`src/rtl/seg_scan_decoder_if.sv`:
```
// Scan-bus bundle between a scanned 7-segment driver and its decoder.
// The driver side (master) owns the digit/segment pins; the decoder side
// (slave) owns the reconstructed value and its status strobes.
interface seg_scan_decoder_if;
    logic [3:0] sm_wei;       // digit select, active-low one-hot
    logic [7:0] sm_duan;      // segments, active-low, bit7 = dp
    logic [7:0] data;         // last confirmed displayed value
    logic       data_valid;   // one-cycle pulse when data loads
    logic       data_stable;  // confirmed value still matches frames
    logic       frame_err;    // one-cycle pulse on protocol violation

    modport master (
        output sm_wei,
        output sm_duan,
        input  data,
        input  data_valid,
        input  data_stable,
        input  frame_err
    );

    modport slave (
        input  sm_wei,
        input  sm_duan,
        output data,
        output data_valid,
        output data_stable,
        output frame_err
    );
endinterface

```
`src/rtl/seg_scan_decoder.sv`:
```
// Receiving end of a multiplexed 7-segment scan bus. Watches the digit
// select and segment lines, samples each digit once it has settled, and
// rebuilds the 8-bit value shown on digits 0 (low nibble) and 1 (high
// nibble). A value is only reported after CONFIRM_SCANS identical frames.
module seg_scan_decoder #(
    parameter int unsigned SETTLE_CYCLES = 16,
    parameter int unsigned CONFIRM_SCANS = 2
) (
    input  logic              clk,
    input  logic              rst,
    seg_scan_decoder_if.slave bus
);

    // Frame assembly FSM
    localparam logic [0:0] ST_IDLE   = 1'b0;
    localparam logic [0:0] ST_GOT_LO = 1'b1;

    // Counter value at which the settled digit is sampled
    localparam logic [15:0] SAMPLE_AT = 16'(SETTLE_CYCLES - 1);
    localparam logic [3:0]  CONFIRM_N = 4'(CONFIRM_SCANS);
    localparam logic [15:0] DWELL_MAX = 16'hFFFF;

    // Active-low segment patterns for hex digits 0..F (dp off on all)
    localparam logic [7:0] SEG_TABLE [16] = '{
        8'hC0, 8'hF9, 8'hA4, 8'hB0,
        8'h99, 8'h92, 8'h82, 8'hF8,
        8'h80, 8'h90, 8'h88, 8'h83,
        8'hC6, 8'hA1, 8'h86, 8'h8E
    };

    // Digit-select codes
    localparam logic [3:0] WEI_D0    = 4'b1110;
    localparam logic [3:0] WEI_D1    = 4'b1101;
    localparam logic [3:0] WEI_D2    = 4'b1011;
    localparam logic [3:0] WEI_D3    = 4'b0111;
    localparam logic [3:0] WEI_BLANK = 4'b1111;

    // ------------------------------------------------------------------
    // Input synchronisers
    // ------------------------------------------------------------------
    logic [3:0] wei_s1_q;
    logic [3:0] wei_s2_q;
    logic [7:0] duan_s1_q;
    logic [7:0] duan_s2_q;

    // Two-flop synchronisers; reset to "all segments/digits off"
    always_ff @(posedge clk) begin
        if (rst) begin
            wei_s1_q  <= 4'hF;
            wei_s2_q  <= 4'hF;
            duan_s1_q <= 8'hFF;
            duan_s2_q <= 8'hFF;
        end else begin
            wei_s1_q  <= bus.sm_wei;
            wei_s2_q  <= wei_s1_q;
            duan_s1_q <= bus.sm_duan;
            duan_s2_q <= duan_s1_q;
        end
    end

    // ------------------------------------------------------------------
    // Dwell counter and sample strobe
    // ------------------------------------------------------------------
    logic [3:0]  wei_prev_q;
    logic [15:0] dwell_q;
    logic [15:0] dwell_d;
    logic        sample;

    // Count of cycles the current select has been held; restarts on change
    always_comb begin
        if (wei_s2_q != wei_prev_q) begin
            dwell_d = 16'd0;
        end else if (dwell_q != DWELL_MAX) begin
            dwell_d = dwell_q + 16'd1;
        end else begin
            dwell_d = dwell_q;
        end
    end

    // Exactly one sample per dwell, only when the dwell is long enough
    assign sample = (dwell_d == SAMPLE_AT);

    // Remember last select and the running dwell count
    always_ff @(posedge clk) begin
        if (rst) begin
            wei_prev_q <= 4'hF;
            dwell_q    <= 16'd0;
        end else begin
            wei_prev_q <= wei_s2_q;
            dwell_q    <= dwell_d;
        end
    end

    // ------------------------------------------------------------------
    // Digit-select classification
    // ------------------------------------------------------------------
    logic is_d0;
    logic is_d1;
    logic is_ignored;

    // Split the select into digit 0, digit 1, ignored and illegal codes
    always_comb begin
        is_d0      = 1'b0;
        is_d1      = 1'b0;
        is_ignored = 1'b0;
        case (wei_s2_q)
            WEI_D0:                      is_d0      = 1'b1;
            WEI_D1:                      is_d1      = 1'b1;
            WEI_D2, WEI_D3, WEI_BLANK:   is_ignored = 1'b1;
            default:                     ;
        endcase
    end

    // ------------------------------------------------------------------
    // Segment decode: one comparator per hex glyph
    // ------------------------------------------------------------------
    logic [15:0] seg_hit;
    logic        seg_ok;
    logic [3:0]  seg_nib;

    for (genvar gi = 0; gi < 16; gi++) begin : g_seg_match
        assign seg_hit[gi] = (duan_s2_q == SEG_TABLE[gi]);
    end

    assign seg_ok = |seg_hit;

    // Encode the matching glyph back to its nibble (hits are mutually exclusive)
    always_comb begin
        seg_nib = 4'h0;
        for (int i = 0; i < 16; i++) begin
            if (seg_hit[i]) begin
                seg_nib = 4'(i);
            end
        end
    end

    // A sampled digit is bad if its select is illegal, or if it is digit
    // 0/1 and the segment byte is not a recognised glyph.
    logic sample_err;
    assign sample_err = sample &&
                        ((is_d0 || is_d1) ? !seg_ok : !is_ignored);

    // ------------------------------------------------------------------
    // Frame assembly, confirmation and output state
    // ------------------------------------------------------------------
    logic [0:0] state_q,  state_d;
    logic [3:0] lo_q,     lo_d;
    logic [7:0] cand_q,   cand_d;
    logic [3:0] match_q,  match_d;
    logic [7:0] data_q,   data_d;
    logic       locked_q, locked_d;
    logic       stable_q, stable_d;
    logic       valid_q,  valid_d;
    logic       err_q,    err_d;
    logic [7:0] frame;

    assign frame = {seg_nib, lo_q};

    // Next-state: error beats frame completion; digit-1 only counts after a digit 0
    always_comb begin
        state_d  = state_q;
        lo_d     = lo_q;
        cand_d   = cand_q;
        match_d  = match_q;
        data_d   = data_q;
        locked_d = locked_q;
        stable_d = stable_q;
        valid_d  = 1'b0;
        err_d    = 1'b0;

        if (sample_err) begin
            err_d    = 1'b1;
            state_d  = ST_IDLE;
            match_d  = 4'd0;
            stable_d = 1'b0;
        end else if (sample && is_d0) begin
            lo_d    = seg_nib;
            state_d = ST_GOT_LO;
        end else if (sample && is_d1 && (state_q == ST_GOT_LO)) begin
            state_d = ST_IDLE;

            // Track how many identical frames have been seen in a row
            if (frame == cand_q) begin
                if (match_q < CONFIRM_N) begin
                    match_d = match_q + 4'd1;
                end
            end else begin
                cand_d  = frame;
                match_d = 4'd1;
            end

            // Confirmed: reload only on a new value (or the first lock)
            if (match_d == CONFIRM_N) begin
                if ((cand_d != data_q) || !locked_q) begin
                    data_d   = cand_d;
                    valid_d  = 1'b1;
                    locked_d = 1'b1;
                end
                stable_d = 1'b1;
            end else if (frame != data_q) begin
                stable_d = 1'b0;
            end
        end
    end

    // Register FSM, candidate tracking and all outputs
    always_ff @(posedge clk) begin
        if (rst) begin
            state_q  <= ST_IDLE;
            lo_q     <= 4'h0;
            cand_q   <= 8'h00;
            match_q  <= 4'd0;
            data_q   <= 8'h00;
            locked_q <= 1'b0;
            stable_q <= 1'b0;
            valid_q  <= 1'b0;
            err_q    <= 1'b0;
        end else begin
            state_q  <= state_d;
            lo_q     <= lo_d;
            cand_q   <= cand_d;
            match_q  <= match_d;
            data_q   <= data_d;
            locked_q <= locked_d;
            stable_q <= stable_d;
            valid_q  <= valid_d;
            err_q    <= err_d;
        end
    end

    assign bus.data        = data_q;
    assign bus.data_valid  = valid_q;
    assign bus.data_stable = stable_q;
    assign bus.frame_err   = err_q;

endmodule

```
`src/flat_wrapper.sv`:
```
// flat-port wrapper written by rule: the top's interface ports become plain ports
module seg_scan_decoder_flat 
#(
    parameter int unsigned SETTLE_CYCLES = 16,
    parameter int unsigned CONFIRM_SCANS = 2
)
  (clk, rst, bus_sm_wei, bus_sm_duan, bus_data, bus_data_valid, bus_data_stable, bus_frame_err);
  seg_scan_decoder_if bus_i ();
  input  logic clk;
  input  logic rst;
  input wire logic [$bits(bus_i.sm_wei)-1:0] bus_sm_wei;
  input wire logic [$bits(bus_i.sm_duan)-1:0] bus_sm_duan;
  output wire logic [$bits(bus_i.data)-1:0] bus_data;
  output wire logic [$bits(bus_i.data_valid)-1:0] bus_data_valid;
  output wire logic [$bits(bus_i.data_stable)-1:0] bus_data_stable;
  output wire logic [$bits(bus_i.frame_err)-1:0] bus_frame_err;
  assign bus_i.sm_wei = bus_sm_wei;
  assign bus_i.sm_duan = bus_sm_duan;
  assign bus_data = bus_i.data;
  assign bus_data_valid = bus_i.data_valid;
  assign bus_data_stable = bus_i.data_stable;
  assign bus_frame_err = bus_i.frame_err;
  seg_scan_decoder #(.SETTLE_CYCLES(SETTLE_CYCLES), .CONFIRM_SCANS(CONFIRM_SCANS)) u_core (.clk(clk), .rst(rst), .bus(bus_i));
endmodule
```
`config.mk`:
```
export PLATFORM = ihp-sg13g2
export DESIGN_NAME = seg_scan_decoder_flat
export DESIGN_NICKNAME = d
export VERILOG_FILES = /design/src/rtl/seg_scan_decoder_if.sv /design/src/rtl/seg_scan_decoder.sv /design/src/flat_wrapper.sv
export SDC_FILE = /design/constraint.sdc
export NUM_CORES = 1
export LEC_CHECK = 0
export CAP_MARGIN = 20
export CORE_ASPECT_RATIO = 1.1
export CORE_MARGIN = 20
export CORE_UTILIZATION = 55
export CTS_CLUSTER_DIAMETER = 60
export DETAILED_ROUTE_END_ITERATION = 7
export DONT_BUFFER_PORTS = 1
export PLACE_DENSITY_LB_ADDON = 0.1
export SLEW_MARGIN = 0
export SYNTH_ARGS = -nofsm -noshare
export SYNTH_HDL_FRONTEND = slang
export SYNTH_SLANG_ARGS = --single-unit
```
`constraint.sdc`:
```
create_clock -name clk -period 1.81 [get_ports clk]
set_input_delay 0.362 -clock clk [delete_from_list [all_inputs] [get_ports clk]]
set_output_delay 0.362 -clock clk [all_outputs]
set_load 0.01 [all_outputs]
```
# Word-level counts from Yosys, hierarchy flattened
# Cells that the tools add are included.
[totals]
regBits = 73
input_bits = 14
out_inout_bits = 11
[op_classes]
addsub = 2
order_cmp = 1
n_eq_ne = 28
mux = 36
bitwise = 4
reduce_logical = 20
[ops]
columns = ["cell", "n"]
rows = [
  ["$eq A8 B8 Y1 const B", 16],
  ["$mux W4", 13],
  ["$mux W16", 2],
  ["$mux W8", 4],
  ["$add A16 B1 Y16 const B", 1],
  ["$eq A16 B4 Y1 const B", 1],
  ["$eq A4 B4 Y1 const B", 4],
  ["$ne A16 B16 Y1 const B", 1],
  ["$ne A8 B8 Y1", 2],
  ["$reduce_or A16 Y1", 1],
  ["$mux W3", 4],
  ["$mux W1", 11],
  ["$eq A8 B8 Y1", 1],
  ["$reduce_and A3 Y1", 2],
  ["$reduce_and A5 Y1", 1],
  ["$reduce_or A5 Y1", 1],
  ["$add A4 B1 Y4 const B", 1],
  ["$eq A4 B2 Y1 const B", 1],
  ["$eq A4 B3 Y1 const B", 1],
  ["$logic_and A1 B1 Y1", 4],
  ["$lt A4 B2 Y1 const B", 1],
  ["$mux W2", 2],
  ["$ne A4 B4 Y1", 1],
  ["$not A1 Y1", 4],
  ["6 further kinds", 11],
]

# Depth between registers and ports, before layout
# Gate-level depths: netlist of run 1.
[logic_depth]
ltp_word = 24
ltp_mapped = 11

# Worst setup path before layout of run 1
# Ideal clock, no wire load.
[synth_path]
path_kind = "reg-to-reg"
startpoint = "register u_core.dwell_q[0]"
endpoint = "register u_core.data_q[0] (netlist: u_core.bus.data[0])"
arrival_ns = 1.535
required_time_ns = 1.684
setup_slack_ns = 0.149
stages_incl_launch_ff = 11
n_path_buf = 2
path_cell_list = "dfrbpq_1 > and4_2 > and4_1 > buf_4 > mux2_2 > nand2_2 > nor3_2 > and4_1 > buf_8 > nand3_1 > a21oi_1"
[synth_via]
elab_chain_cells = 7
elab_cells_between_ends = 12
cone_classes = "add/sub: 1; eq/ne: 2; mux: 2; bitwise: 2; reduce/logical: 5"
[synth_rtl]
columns = ["element", "line", "text"]
rows = [
  ["start: declaration", "seg_scan_decoder.sv:65", "logic [15:0] dwell_q;"],
  ["start signal: assignment", "seg_scan_decoder.sv:90", "dwell_q <= dwell_d;"],
  ["$add A16 B1 Y16 or $ne A16 B16 Y1 (tied branches)", "seg_scan_decoder.sv:74, seg_scan_decoder.sv:73", ""],
  ["$mux W16 (*)", "seg_scan_decoder.sv:73", "end else if (dwell_q != DWELL_MAX) begin"],
  ["$mux W16 (*)", "seg_scan_decoder.sv:71", "if (wei_s2_q != wei_prev_q) begin"],
  ["$eq A16 B4 Y1 (*)", "seg_scan_decoder.sv:81", "assign sample = (dwell_d == SAMPLE_AT);"],
  ["$logic_and A1 B1 Y1 (on tied branches)", "seg_scan_decoder.sv:179, seg_scan_decoder.sv:140, seg_scan_decoder.sv:176", ""],
  ["$logic_and A1 B1 Y1 or $not A1 Y1 (tied branches)", "-", ""],
  ["$reduce_and A5 Y1 (no source line) (*)", "-", ""],
  ["end signal: assignment", "seg_scan_decoder.sv:223", "data_q <= data_d;"],
  ["end: declaration", "seg_scan_decoder.sv:150", "logic [7:0] data_q, data_d;"],
]
# Mark *: on every way between the ends. The rest lies on a longest branch, timed or not.
# A chain may end at the register's enable or synchronous reset.

# Final worst setup path of run 1
[layout_path]
startpoint = "register u_core.dwell_q[1]"
endpoint = "register u_core.data_q[2] (netlist: u_core.bus.data[2])"
# The elaborated chain is that of the path after synthesis.

==> results by group, run 1 <==
Critical path
  • R2R Path Start: u_core.dwell_q[1]
  • FF-to-FF path depth: 8
  • Most numerous cell on the critical path: and4_2
  • WS Path Type: reg2reg
  • CP endpoint kind: flip-flop
  • FF-to-FF End: u_core.bus.data[2]
  • Worst Path Buf+Inv: 0
  • CP Max Fanout: 8
  • Critical path depth: 8
  • R2R setup slack: 0.11 ns
  • Worst setup endpoint: u_core.bus.data[2]
  • Req. time, crit path: approximately 2 ns
  • Critical Path Start Type: flip-flop
  • CP startpoint: u_core.dwell_q[1]
  • WP data arrival: between 1.5 and 2 ns
  • Slowest stage cell, crit path: and4_2
  • Delay-heaviest family, CP: simple AND/OR/NAND/NOR gates
  • CP max stage delay: ~0.30 ns
  • Critical path, cell by cell: and4_2 -> and4_2 -> mux2_2 -> nand2_2 -> nor3_2 -> and4_2 -> nand3_1 -> a21oi_1

Timing
  • Rel. slew slack: 0.874
  • Fin crit period: between 1.5 and 2 ns
  • Final Slew Violations: 0
  • Fmax: roughly 600 MHz
  • Final Worst Setup Slack: between 0.1 and 0.15 ns
  • Slew @ Worst Pin: 0.315 ns
  • Crit share post-route: 0.940
  • Final setup viols: 0
  • Final Hold Vio Count: 0
  • Max-fanout violation count: 1
  • TNS Setup: 0 ns
  • Clock skew: slightly below 0.004 ns

Hold path
  • HP Class: in2reg
  • Beginning of the worst hold path: rst

Die
  • DIE AREA: 23,000 um^2
  • Initial core utilization: 0.569
  • Core area: 12,000 um^2
  • Number of I/O pins: 25
  • Die Wd: between 100 and 150 um
  • Vert. Die Dim: 157 um
  • Num rows: 30
  • Taps Inserted: 0

Yosys
  • Post-synth top area cell: dfrbpq_1
  • Synthesis-stage register bit count: 73
  • Mean Syn Cell Area: around 17 um^2
  • Seq/Total Area, Yosys: 0.522
  • Count leader, synth: dfrbpq_1
  • Post-synth top area share: 0.522
  • Post-Syn Area: about 6800 um^2
  • Netlist cell types: 38
  • Area contributors post-synth: dfrbpq_1 52%, a21oi_1 4.8%, or2_1 4.2%, xnor2_1 3.6%, o21ai_1 3.0%
  • Cells after synthesis: slightly below 400
  • Main flop type after synthesis: dfrbpq_1
  • Post-synth top cells: 73 x dfrbpq_1, 36 x a21oi_1, 32 x or2_1
  • Synth warn: 1

Routing
  • Via count: roughly 2,800
  • Routed wire per std cell: just over 20 um
  • Post-DRT Antenna Nets: 0
  • Pre-antenna DRT Iters: 4
  • DR vias/cell: 5.66
  • # DRC: 0
  • Post-Route WL: around 10,000 um
  • Starting DRT DRC Count: 143

CTS
  • Clock root cell: buf_4
  • CTS sink cnt: 73
  • CTS H-tree lvls: 4
  • CTS buffer count: 17
  • Clock latency on the worst-skew pair: about 0.32 ns
  • CTS tree: done
  • Clk slew on worst S/H paths: around 0.03 ns
  • Hold Buf Count CTS: 0
  • CTS max path bufs: 2

Layout
  • Share of cells above drive strength 1: 0.0968
  • Fillers: 627
  • Fin nets: 505
  • Antenna diode count: 0
  • Multi-input combinational cell area: ~3000 um^2
  • Area delta synth->final: 13.9%
  • Final Instance Area: between 7000 and 8000 um^2
  • Register area: ~3600 um^2
  • Core Util, Final: 0.648

Pwr
  • Comb pwr share: 0.024
  • Switching share of power: 0.145
  • P_leak: between 200 and 300 nW
  • Sw Pwr: 485 uW
  • Cell-internal power: roughly 2.9 mW
  • Worst VDD drop: between 0.003 and 0.004 V
  • Pwr dens: roughly 430 nW/um^2
  • Clk pwr share: 0.328
  • Overall power: ~3.3 mW
  • Reg power frac: 0.648

Place
  • Routability congestion estimate: a little under 0.5
  • Port bufs: 0
  • Hpwl dp: roughly 7400 um
  • Area after DPL: ~7300 um^2
  • Post-Place Setup Slack: -0.0301 ns

Global route
  • Initial antenna violation count: 0
  • First-pass GRT wire length: 17,000 um
  • Largest net degree at the start of global routing: 55
  • GRT overflow: 0
  • All-Layer GR Usage: 0.0642
  • Vias in the first global route: around 2,800

Run status
  • Failing checks: max-fanout violations
  • Status: finished with violations

Run
  • Max-cap violation count: 0
-- final cells by class --
type	instances	area share
Inverter	10	0.00698
Clock inverter	7	0.00489
Sequential cell	73	0.459
Clock buffer	17	0.0503
Multi-Input combinational cell	291	0.385
Timing Repair Buffer	25	0.0258
Tie cell	73	0.0680
-- logic make-up after synthesis --
logic type,count (synthesis),share of synthesized area
simple gates,185,0.261
compound gates,77,0.112
flops,73,0.522
buf+inv,32,0.0403
xor+xnor,26,0.0551
mux,3,0.00821
other cells,1,0.00106
-- registers in the layout, summed over array words and instances (netlist names) --
signal and cells:
u_core.duan_s1_q 8, u_core.bus.data_valid 1, u_core.locked_q 1, u_core.wei_prev_q 4, u_core.bus.data 8, u_core.lo_q 4, u_core.dwell_q 16, u_core.bus.frame_err 1
u_core.duan_s2_q 8, u_core.state_q 1, u_core.wei_s1_q 4, u_core.cand_q 8, u_core.wei_s2_q 4, u_core.match_q 4, u_core.bus.data_stable 1
-- how the worst min path moves through the flow --
| stage | end | cells past startpoint |
|---|---|---|
| floorplan | u_core.duan_s2_q[0] | 1 |
| global placement | u_core.wei_s2_q[0] | 1 |
| detailed placement | u_core.duan_s2_q[5] | 1 |
| CTS | u_core.lo_q[1] | 1 |
| global route | u_core.lo_q[1] | 1 |
| finish | u_core.cand_q[0] | 1 |
-- metrics by stage --
step / std cells / hold slack [ns]
6_report: 496 / 0.105
4_1_cts: 492 / 0.116
5_1_grt: 496 / 0.112
3_5_place_dp: 467 / 0.270
3_3_place_gp: 467 / 0.268
2_1_floorplan: 469 / 0.266
-- cell usage in the layout, fill, tap and decap left out, drive strengths merged --
cell type / n
a21o: 7
a21oi: 39
a221oi: 4
a22oi: 4
and2: 18
and3: 3
and4: 8
buf: 42
dfrbpq: 73
inv: 17
mux2: 3
nand2: 28
nand2b: 3
nand3: 11
nand3b: 3
nand4: 10
nor2: 23
nor2b: 14
nor3: 19
nor4: 7
o21ai: 23
or2: 33
or3: 4
or4: 1
tiehi: 73
xnor2: 17
xor2: 9
-- per-layer routing --
metal	share of wire	vias up	wire length (um)	track usage
Metal1	-	1547	-	-
Metal2	0.59	1211	5970	0.185
Metal3	0.39	50	3890	0.0855
Metal4	0.020	0	203	0
Metal5	0	-	0	0
-- repair_timing --
| item | in CTS | in global routing |
|---|---|---|
| setup buffers | 1 | 4 |
| resized for setup | 0 | 9 |
| endpoints found under the setup margin | 6 | 15 |
| pin swaps | 1 | 4 |
-- power by group through the flow --
stage	clock, mW	sequential, mW	combinational, mW
3_3_place_gp	0	2.19	0.0754
4_1_cts	1.12	2.17	0.0770
5_1_grt	1.18	2.17	0.0918
3_5_place_dp	0	2.19	0.0765
2_1_floorplan	0	2.18	0.0756
6_report	1.10	2.17	0.0800
Note: power is estimated with default switching activity, not from simulation.
==> run 2, diff against run 1 <==
--- a/config.mk
+++ b/config.mk
@@ -8,10 +8,11 @@
 export CAP_MARGIN = 20
 export CORE_ASPECT_RATIO = 1.1
 export CORE_MARGIN = 20
-export CORE_UTILIZATION = 55
+export CORE_UTILIZATION = 30
 export CTS_CLUSTER_DIAMETER = 60
 export DETAILED_ROUTE_END_ITERATION = 7
 export DONT_BUFFER_PORTS = 1
+export HOLD_SLACK_MARGIN = 0.05
 export PLACE_DENSITY_LB_ADDON = 0.1
 export SLEW_MARGIN = 0
 export SYNTH_ARGS = -nofsm -noshare
==> run 2 against run 1 <==
Net effect: the run still ends with max-fanout violations unresolved; design area increased by 5.5%; first-iteration DRC count decreased by 38%; total power increased by 24%; sequential share of layout area decreased by 2.4 points; via count increased by 1.5%; critical path type unchanged; largest cell class unchanged.
==> results by group, run 2 (same netlist as run 1, synthesis figures left out) <==
CTS
  • Hold Buf Count CTS: 0 (unchanged)
  • Clock root cell: buf_8
  • CTS tree: done
  • CTS H-tree lvls: 4 (unchanged)
  • Clock latency on the worst-skew pair: 0.30 ns (-0.02 ns)
  • CTS sink cnt: 73 (unchanged)
  • Clk slew on worst S/H paths: 0.03 ns (about the same)
  • CTS max path bufs: 2 (unchanged)
  • CTS buffer count: 17 (unchanged)

Timing
  • Crit share post-route: 0.950 (+0.0108)
  • WHS: 0.127 ns (+0.0227 ns)
  • Fmax: 581 MHz (-1.1%)
  • Final setup viols: 0 (unchanged)
  • Slew @ Worst Pin: 0.346 ns (+0.0303 ns)
  • Max-fanout violation count: 1 (unchanged)
  • Clock skew: 0.0187 ns (+0.0149 ns)
  • Final Slew Violations: 0 (unchanged)
  • Fin crit period: 1.72 ns (+0.0195 ns)
  • Final Hold Vio Count: 0 (unchanged)
  • Rel. slew slack: 0.862 (-0.0121)

Layout
  • Share of cells above drive strength 1: 0.105 (+0.00859)
  • Register area: 3580 um^2 (+0.10%)
  • Antenna diode count: 0 (unchanged)
  • Multi-input combinational cell area: 3020 um^2 (+0.54%)
  • Most common cell after layout, fill and taps aside: tiehi
  • Final Instance Area: 8230 um^2 (+5.5%)
  • Leading cell types in the layout, fill and taps excluded: 73 x tiehi, 70 x dfrbpq_1, 35 x a21oi_1
  • Most flops, register: u_core.dwell_q
  • Area delta synth->final: 20.2%
  • Core Util, Final: 0.370 (-0.278)
  • Final Non-Filler Cells: 503 (+1.4%)
  • Fillers: 1,396 (+120%)
  • Largest register FFs: 16 (unchanged)
  • Fin nets: 512 (+1.4%)

Critical path
  • Worst Path Buf+Inv: 3 (+3)
  • CP Max Fanout: 7 (-1)
  • Slowest stage cell, crit path: and4_2
  • Critical Path Start Type: flip-flop
  • WP data arrival: 1.91 ns (about the same)
  • Critical path, cell by cell: nor2b_1 -> nor2_1 -> a221oi_1 -> buf_2 -> buf_1 -> or3_1 -> a221oi_1 -> and4_2 -> buf_2 -> nand2_1 -> a21o_1
  • Req. time, crit path: 2.00 ns (about the same)
  • Delay-heaviest family, CP: simple AND/OR/NAND/NOR gates
  • CP endpoint kind: flip-flop
  • WS Path Type: reg2reg
  • CP max stage delay: 0.29 ns (about the same)

Place
  • Port bufs: 0 (unchanged)
  • Area after DPL: 7330 um^2 (+0.37%)
  • DP Cell Count: 471 (+0.86%)
  • Hpwl dp: 7930 um (+6.6%)
  • Routability congestion estimate: 0.497 (+0.55%)

Global route
  • First-pass GRT wire length: 17,700 um (+4.2%)
  • GRT overflow: 0 (unchanged)
  • All-Layer GR Usage: 0.0431 (-0.0212)
  • Initial antenna violation count: 0 (unchanged)
  • Largest net degree at the start of global routing: 55 (unchanged)
  • Vias in the first global route: 2,937 (+4.9%)

Routing
  • Post-Route WL: 11,000 um (+9.5%)
  • Via count: 2,851 (+1.5%)
  • Pre-antenna DRT Iters: 4 (unchanged)
  • Routed wire per std cell: 21.9 um (+8.0%)
  • DR vias/cell: 5.67 (+0.12%)
  • Starting DRT DRC Count: 89 (-38%)
  • # DRC: 0 (unchanged)
  • Post-DRT Antenna Nets: 0 (unchanged)

Die
  • Core area: 22,200 um^2 (+85%)
  • DIE AREA: 36,500 um^2 (+59%)
  • Number of I/O pins: 25 (unchanged)
  • Taps Inserted: 0 (unchanged)
  • Vert. Die Dim: 198 um (+26%)
  • Die Wd: 184 um (+26%)
  • Num rows: 41 (+37%)
  • Initial core utilization: 0.308 (-0.261)

Pwr
  • P_leak: 920 nW (+210%)
  • Pwr dens: 504 nW/um^2 (+17%)
  • Worst VDD drop: 0.00965 V (+190%)

Hold path
  • HP Class: in2reg

Run status
  • Status: finished with violations
  • Failing checks: max-fanout violations

Run
  • Max-cap violation count: 0 (unchanged)
run 2: through the flow:
| stage | power (mW) | TNS, ns | worst slack, ns |
|---|---|---|---|
| 4_1_cts | 4.19 | 0 | 0.0124 |
| 5_1_grt | 4.29 | -0.224 | -0.0506 |
| 3_5_place_dp | 2.27 | 0 | 0.0227 |
| 3_3_place_gp | 2.27 | 0 | 0.0191 |
| 2_1_floorplan | 2.26 | 0 | 0.149 |
| 6_report | 4.15 | 0 | 0.0899 |
run 2: metal layers:
layer   wire (um)  track usage
Metal5          8            0
Metal4        139            0
Metal3       4950       0.0708
Metal2       5910        0.105
run 2: timing repair:
item,in CTS,in global routing
setup buffers,0,8
gates resized for setup,0,17
setup endpoints to repair,0,18
run 2: final timing paths:
check,depth (start not counted),slack [ns],startpoint,endpoint
max reg2reg,11,0.09,u_core.duan_s2_q[1],u_core.bus.data[7]
max,11,0.09,u_core.duan_s2_q[1],u_core.bus.data[7]
min,1,0.13,rst,u_core.lo_q[3]
min reg2reg,1,0.28,u_core.duan_s1_q[6],u_core.duan_s2_q[6]
run 2: worst reg2reg max path: cells and delay by family, from the launching register on:
kind / cells / stage delay [ns]
compound gates: 3 / 0.41
buf+inv: 3 / 0.33
simple gates: 5 / 0.65
flops: 1 / 0.21
run 2: area by class of cell:
class                   count  share of cell area
clock inverters             7             0.00463
inverters                  10             0.00662
multi-input cells         291               0.367
flip-flops and latches     73               0.435
tie cells                  73              0.0644
clock buffers              17              0.0911
repair buffers             32              0.0311
run 2: where the power goes:
part	switching [mW]	internal, mW
logic	0.0502	0.0317
registers	0.0137	2.16
clock network	0.560	1.33
==> run 3, diff against run 2 <==
--- a/config.mk
+++ b/config.mk
@@ -12,6 +12,7 @@
 export CTS_CLUSTER_DIAMETER = 60
 export DETAILED_ROUTE_END_ITERATION = 7
 export DONT_BUFFER_PORTS = 1
+export GPL_ROUTABILITY_DRIVEN = 0
 export HOLD_SLACK_MARGIN = 0.05
 export PLACE_DENSITY_LB_ADDON = 0.1
 export SLEW_MARGIN = 0
==> constraint.sdc (replaced) <==
create_clock -name clk -period 1.75 [get_ports clk]
set_input_delay 0.35 -clock clk [delete_from_list [all_inputs] [get_ports clk]]
set_output_delay 0.35 -clock clk [all_outputs]
set_load 0.01 [all_outputs]
==> run 3 against run 2 <==
Net effect: the run still ends with max-fanout violations unresolved; die area unchanged; fmax is 4.9% higher; clock skew shrank 0.010 ns; sequential cell count unchanged; register-to-register slack improved by 0.02 ns; first-iteration DRC count is 25% higher; global-route usage up 0.20 points; count of clock-buffer cells in the layout unchanged; sequential share of layout area decreased by 0.16 points; design area is 0.62% higher; clock power grew 4%.
==> results by group, run 3 (same netlist as run 1, synthesis figures left out) <==
Timing
  • Rel. slew slack: 0.868 (+0.00564)
  • Fmax: 610 MHz (+4.9%)
  • Fin crit period: 1.64 ns (-0.0811 ns)
  • WHS: 0.119 ns (-0.00805 ns)
  • TNS Setup: 0 ns (unchanged)
  • Final Slew Violations: 0 (unchanged)
  • Final Worst Setup Slack: 0.111 ns (+0.0211 ns)
  • Slew @ Worst Pin: 0.331 ns (-0.0141 ns)
  • Crit share post-route: 0.937 (-0.0137)
  • Final setup viols: 0 (unchanged)
  • Final Hold Vio Count: 0 (unchanged)
  • Clock skew: 0.00858 ns (-0.0102 ns)
  • Max-fanout violation count: 1 (unchanged)

Critical path
  • WP data arrival: 1.82 ns (-0.09 ns)
  • R2R Path Start: u_core.duan_s2_q[6]
  • R2R setup slack: 0.11 ns (+0.02 ns)
  • FF-to-FF End: u_core.bus.data[5]
  • FF-to-FF path depth: 9 (-2)
  • CP Max Fanout: 8 (+1)
  • Critical Path Start Type: flip-flop
  • WS Path Type: reg2reg
  • Req. time, crit path: 1.93 ns (-0.07 ns)
  • CP endpoint kind: flip-flop

Pwr
  • Cell-internal power: 3.65 mW (+3.5%)
  • Worst VDD drop: 0.0126 V (+31%)
  • Clk pwr share: 0.456 (about the same)
  • Reg power frac: 0.523 (about the same)
  • Sw Pwr: 646 uW (+3.6%)
  • Overall power: 4.29 mW (+3.5%)
  • Pwr dens: 519 nW/um^2 (+2.9%)
  • Comb pwr share: 0.021 (about the same)
  • Switching share of power: 0.151 (about the same)
  • P_leak: 914 nW (-0.65%)

CTS
  • Clock latency on the worst-skew pair: 0.30 ns (about the same)
  • CTS sink cnt: 73 (unchanged)
  • CTS max path bufs: 2 (unchanged)
  • Clk slew on worst S/H paths: 0.03 ns (about the same)
  • CTS H-tree lvls: 4 (unchanged)
  • CTS buffer count: 17 (unchanged)
  • Hold Buf Count CTS: 0 (unchanged)
  • CTS tree: done
  • Clock root cell: buf_8

Routing
  • Routed wire per std cell: 22.6 um (+3.1%)
  • Post-DRT Antenna Nets: 0 (unchanged)
  • Metal2 Wirelength: 6350 um (+7.3%)
  • Pre-antenna DRT Iters: 4 (unchanged)
  • # DRC: 0 (unchanged)
  • WL Metal3: 4960 um (+0.24%)
  • DR vias/cell: 5.65 (-0.38%)
  • Post-Route WL: 11,400 um (+3.7%)
  • Starting DRT DRC Count: 111 (+25%)
  • Via count: 2,857 (+0.21%)
  • WL Metal4: 109 um (-22%)

Layout
  • Largest register FFs: 16 (unchanged)
  • Most flops, register: u_core.dwell_q
  • Most common cell after layout, fill and taps aside: tiehi
  • Share of cells above drive strength 1: 0.115 (+0.00926)
  • Core Util, Final: 0.372 (+0.00228)
  • Area delta synth->final: 20.9%
  • Fin nets: 515 (+0.59%)
  • Register area: 3590 um^2 (+0.25%)
  • Multi-input combinational cell area: 3020 um^2 (+0.18%)
  • Final Instance Area: 8280 um^2 (+0.62%)
  • Antenna diode count: 0 (unchanged)
  • Final Non-Filler Cells: 506 (+0.60%)
  • Fillers: 1,412 (+1.1%)
  • Leading cell types in the layout, fill and taps excluded: 73 x tiehi, 65 x dfrbpq_1, 34 x a21oi_1

Hold path
  • WHS Path Cells: 1 (unchanged)
  • HP Class: in2reg
  • WHS Endpoint: u_core.lo_q[3]
  • Beginning of the worst hold path: rst

Global route
  • GRT overflow: 0 (unchanged)
  • Vias in the first global route: 2,939 (+0.068%)
  • First-pass GRT wire length: 18,300 um (+3.4%)
  • Largest net degree at the start of global routing: 55 (unchanged)
  • Initial antenna violation count: 0 (unchanged)
  • All-Layer GR Usage: 0.0450 (+0.00197)

Die
  • Core area: 22,200 um^2 (unchanged)
  • Die Wd: 184 um (unchanged)
  • Num rows: 41 (unchanged)
  • Initial core utilization: 0.308 (unchanged)
  • DIE AREA: 36,500 um^2 (unchanged)
  • Vert. Die Dim: 198 um (unchanged)
  • Number of I/O pins: 25 (unchanged)
  • Taps Inserted: 0 (unchanged)

Place
  • Post-Place Setup Slack: 0.0111 ns (-0.0116 ns)
  • DP Cell Count: 478 (+1.5%)
  • Area after DPL: 7400 um^2 (+0.94%)
  • Hpwl dp: 8380 um (+5.7%)
  • Port bufs: 0 (unchanged)

Run status
  • Status: finished with violations
  • Failing checks: max-fanout violations

Run
  • Max-cap violation count: 0 (unchanged)
run 3: how the worst max path moves through the flow:
| stage | endpoint | depth (start not counted) | startpoint |
|---|---|---|---|
| final | u_core.bus.data[5] | 9 | u_core.duan_s2_q[6] |
| after global routing | u_core.bus.data[5] | 9 | u_core.dwell_q[4] |
| after CTS | u_core.bus.data[3] | 10 | u_core.duan_s2_q[2] |
| after detailed placement | u_core.bus.data[7] | 10 | u_core.duan_s2_q[2] |
| after global placement | u_core.bus.data[5] | 9 | u_core.duan_s2_q[1] |
| after floorplan | u_core.bus.data[0] | 10 | u_core.dwell_q[0] |
run 3: power groups by stage:
| stage | logic (mW) | registers [mW] | clock network (mW) |
|---|---|---|---|
| finish | 0.0921 | 2.25 | 1.96 |
| floorplan | 0.0782 | 2.26 | 0 |
| CTS | 0.0876 | 2.24 | 2.00 |
| detailed placement | 0.0873 | 2.26 | 0 |
| global placement | 0.0878 | 2.26 | 0 |
| global route | 0.106 | 2.25 | 2.08 |
run 3: per-layer routing:
metal   vias up  part of all wire  GRT usage
Metal1     1565                 -          -
Metal2     1274              0.56      0.116
Metal3       18              0.43     0.0695
Metal4        0            0.0096          0
Metal5        -                 0          0
run 3: what timing repair did:
| item | in CTS | in global routing |
|---|---|---|
| pin swaps | 1 | 10 |
| setup endpoints to repair | 1 | 13 |
| setup buffers | 0 | 4 |
| resized for setup | 0 | 21 |
run 3: final cells by class:
| cell class | count | share of cell area |
|---|---|---|
| Sequential cell | 73 | 0.434 |
| Multi-Input combinational cell | 291 | 0.365 |
| Clock buffer | 17 | 0.0905 |
| Tie cell | 73 | 0.0640 |
| Timing Repair Buffer | 35 | 0.0351 |
| Inverter | 10 | 0.00679 |
| Clock inverter | 7 | 0.00460 |
run 3: critical path: stages (launching register included):
cell and delay, ns:
dfrbpq_1 0.24, nor2b_1 0.15, nand4_1 0.16, a21oi_2 0.12, o21ai_1 0.07, a221oi_1 0.22, nand4_1 0.19, buf_4 0.15
nor4_2 0.16, nor3_2 0.05
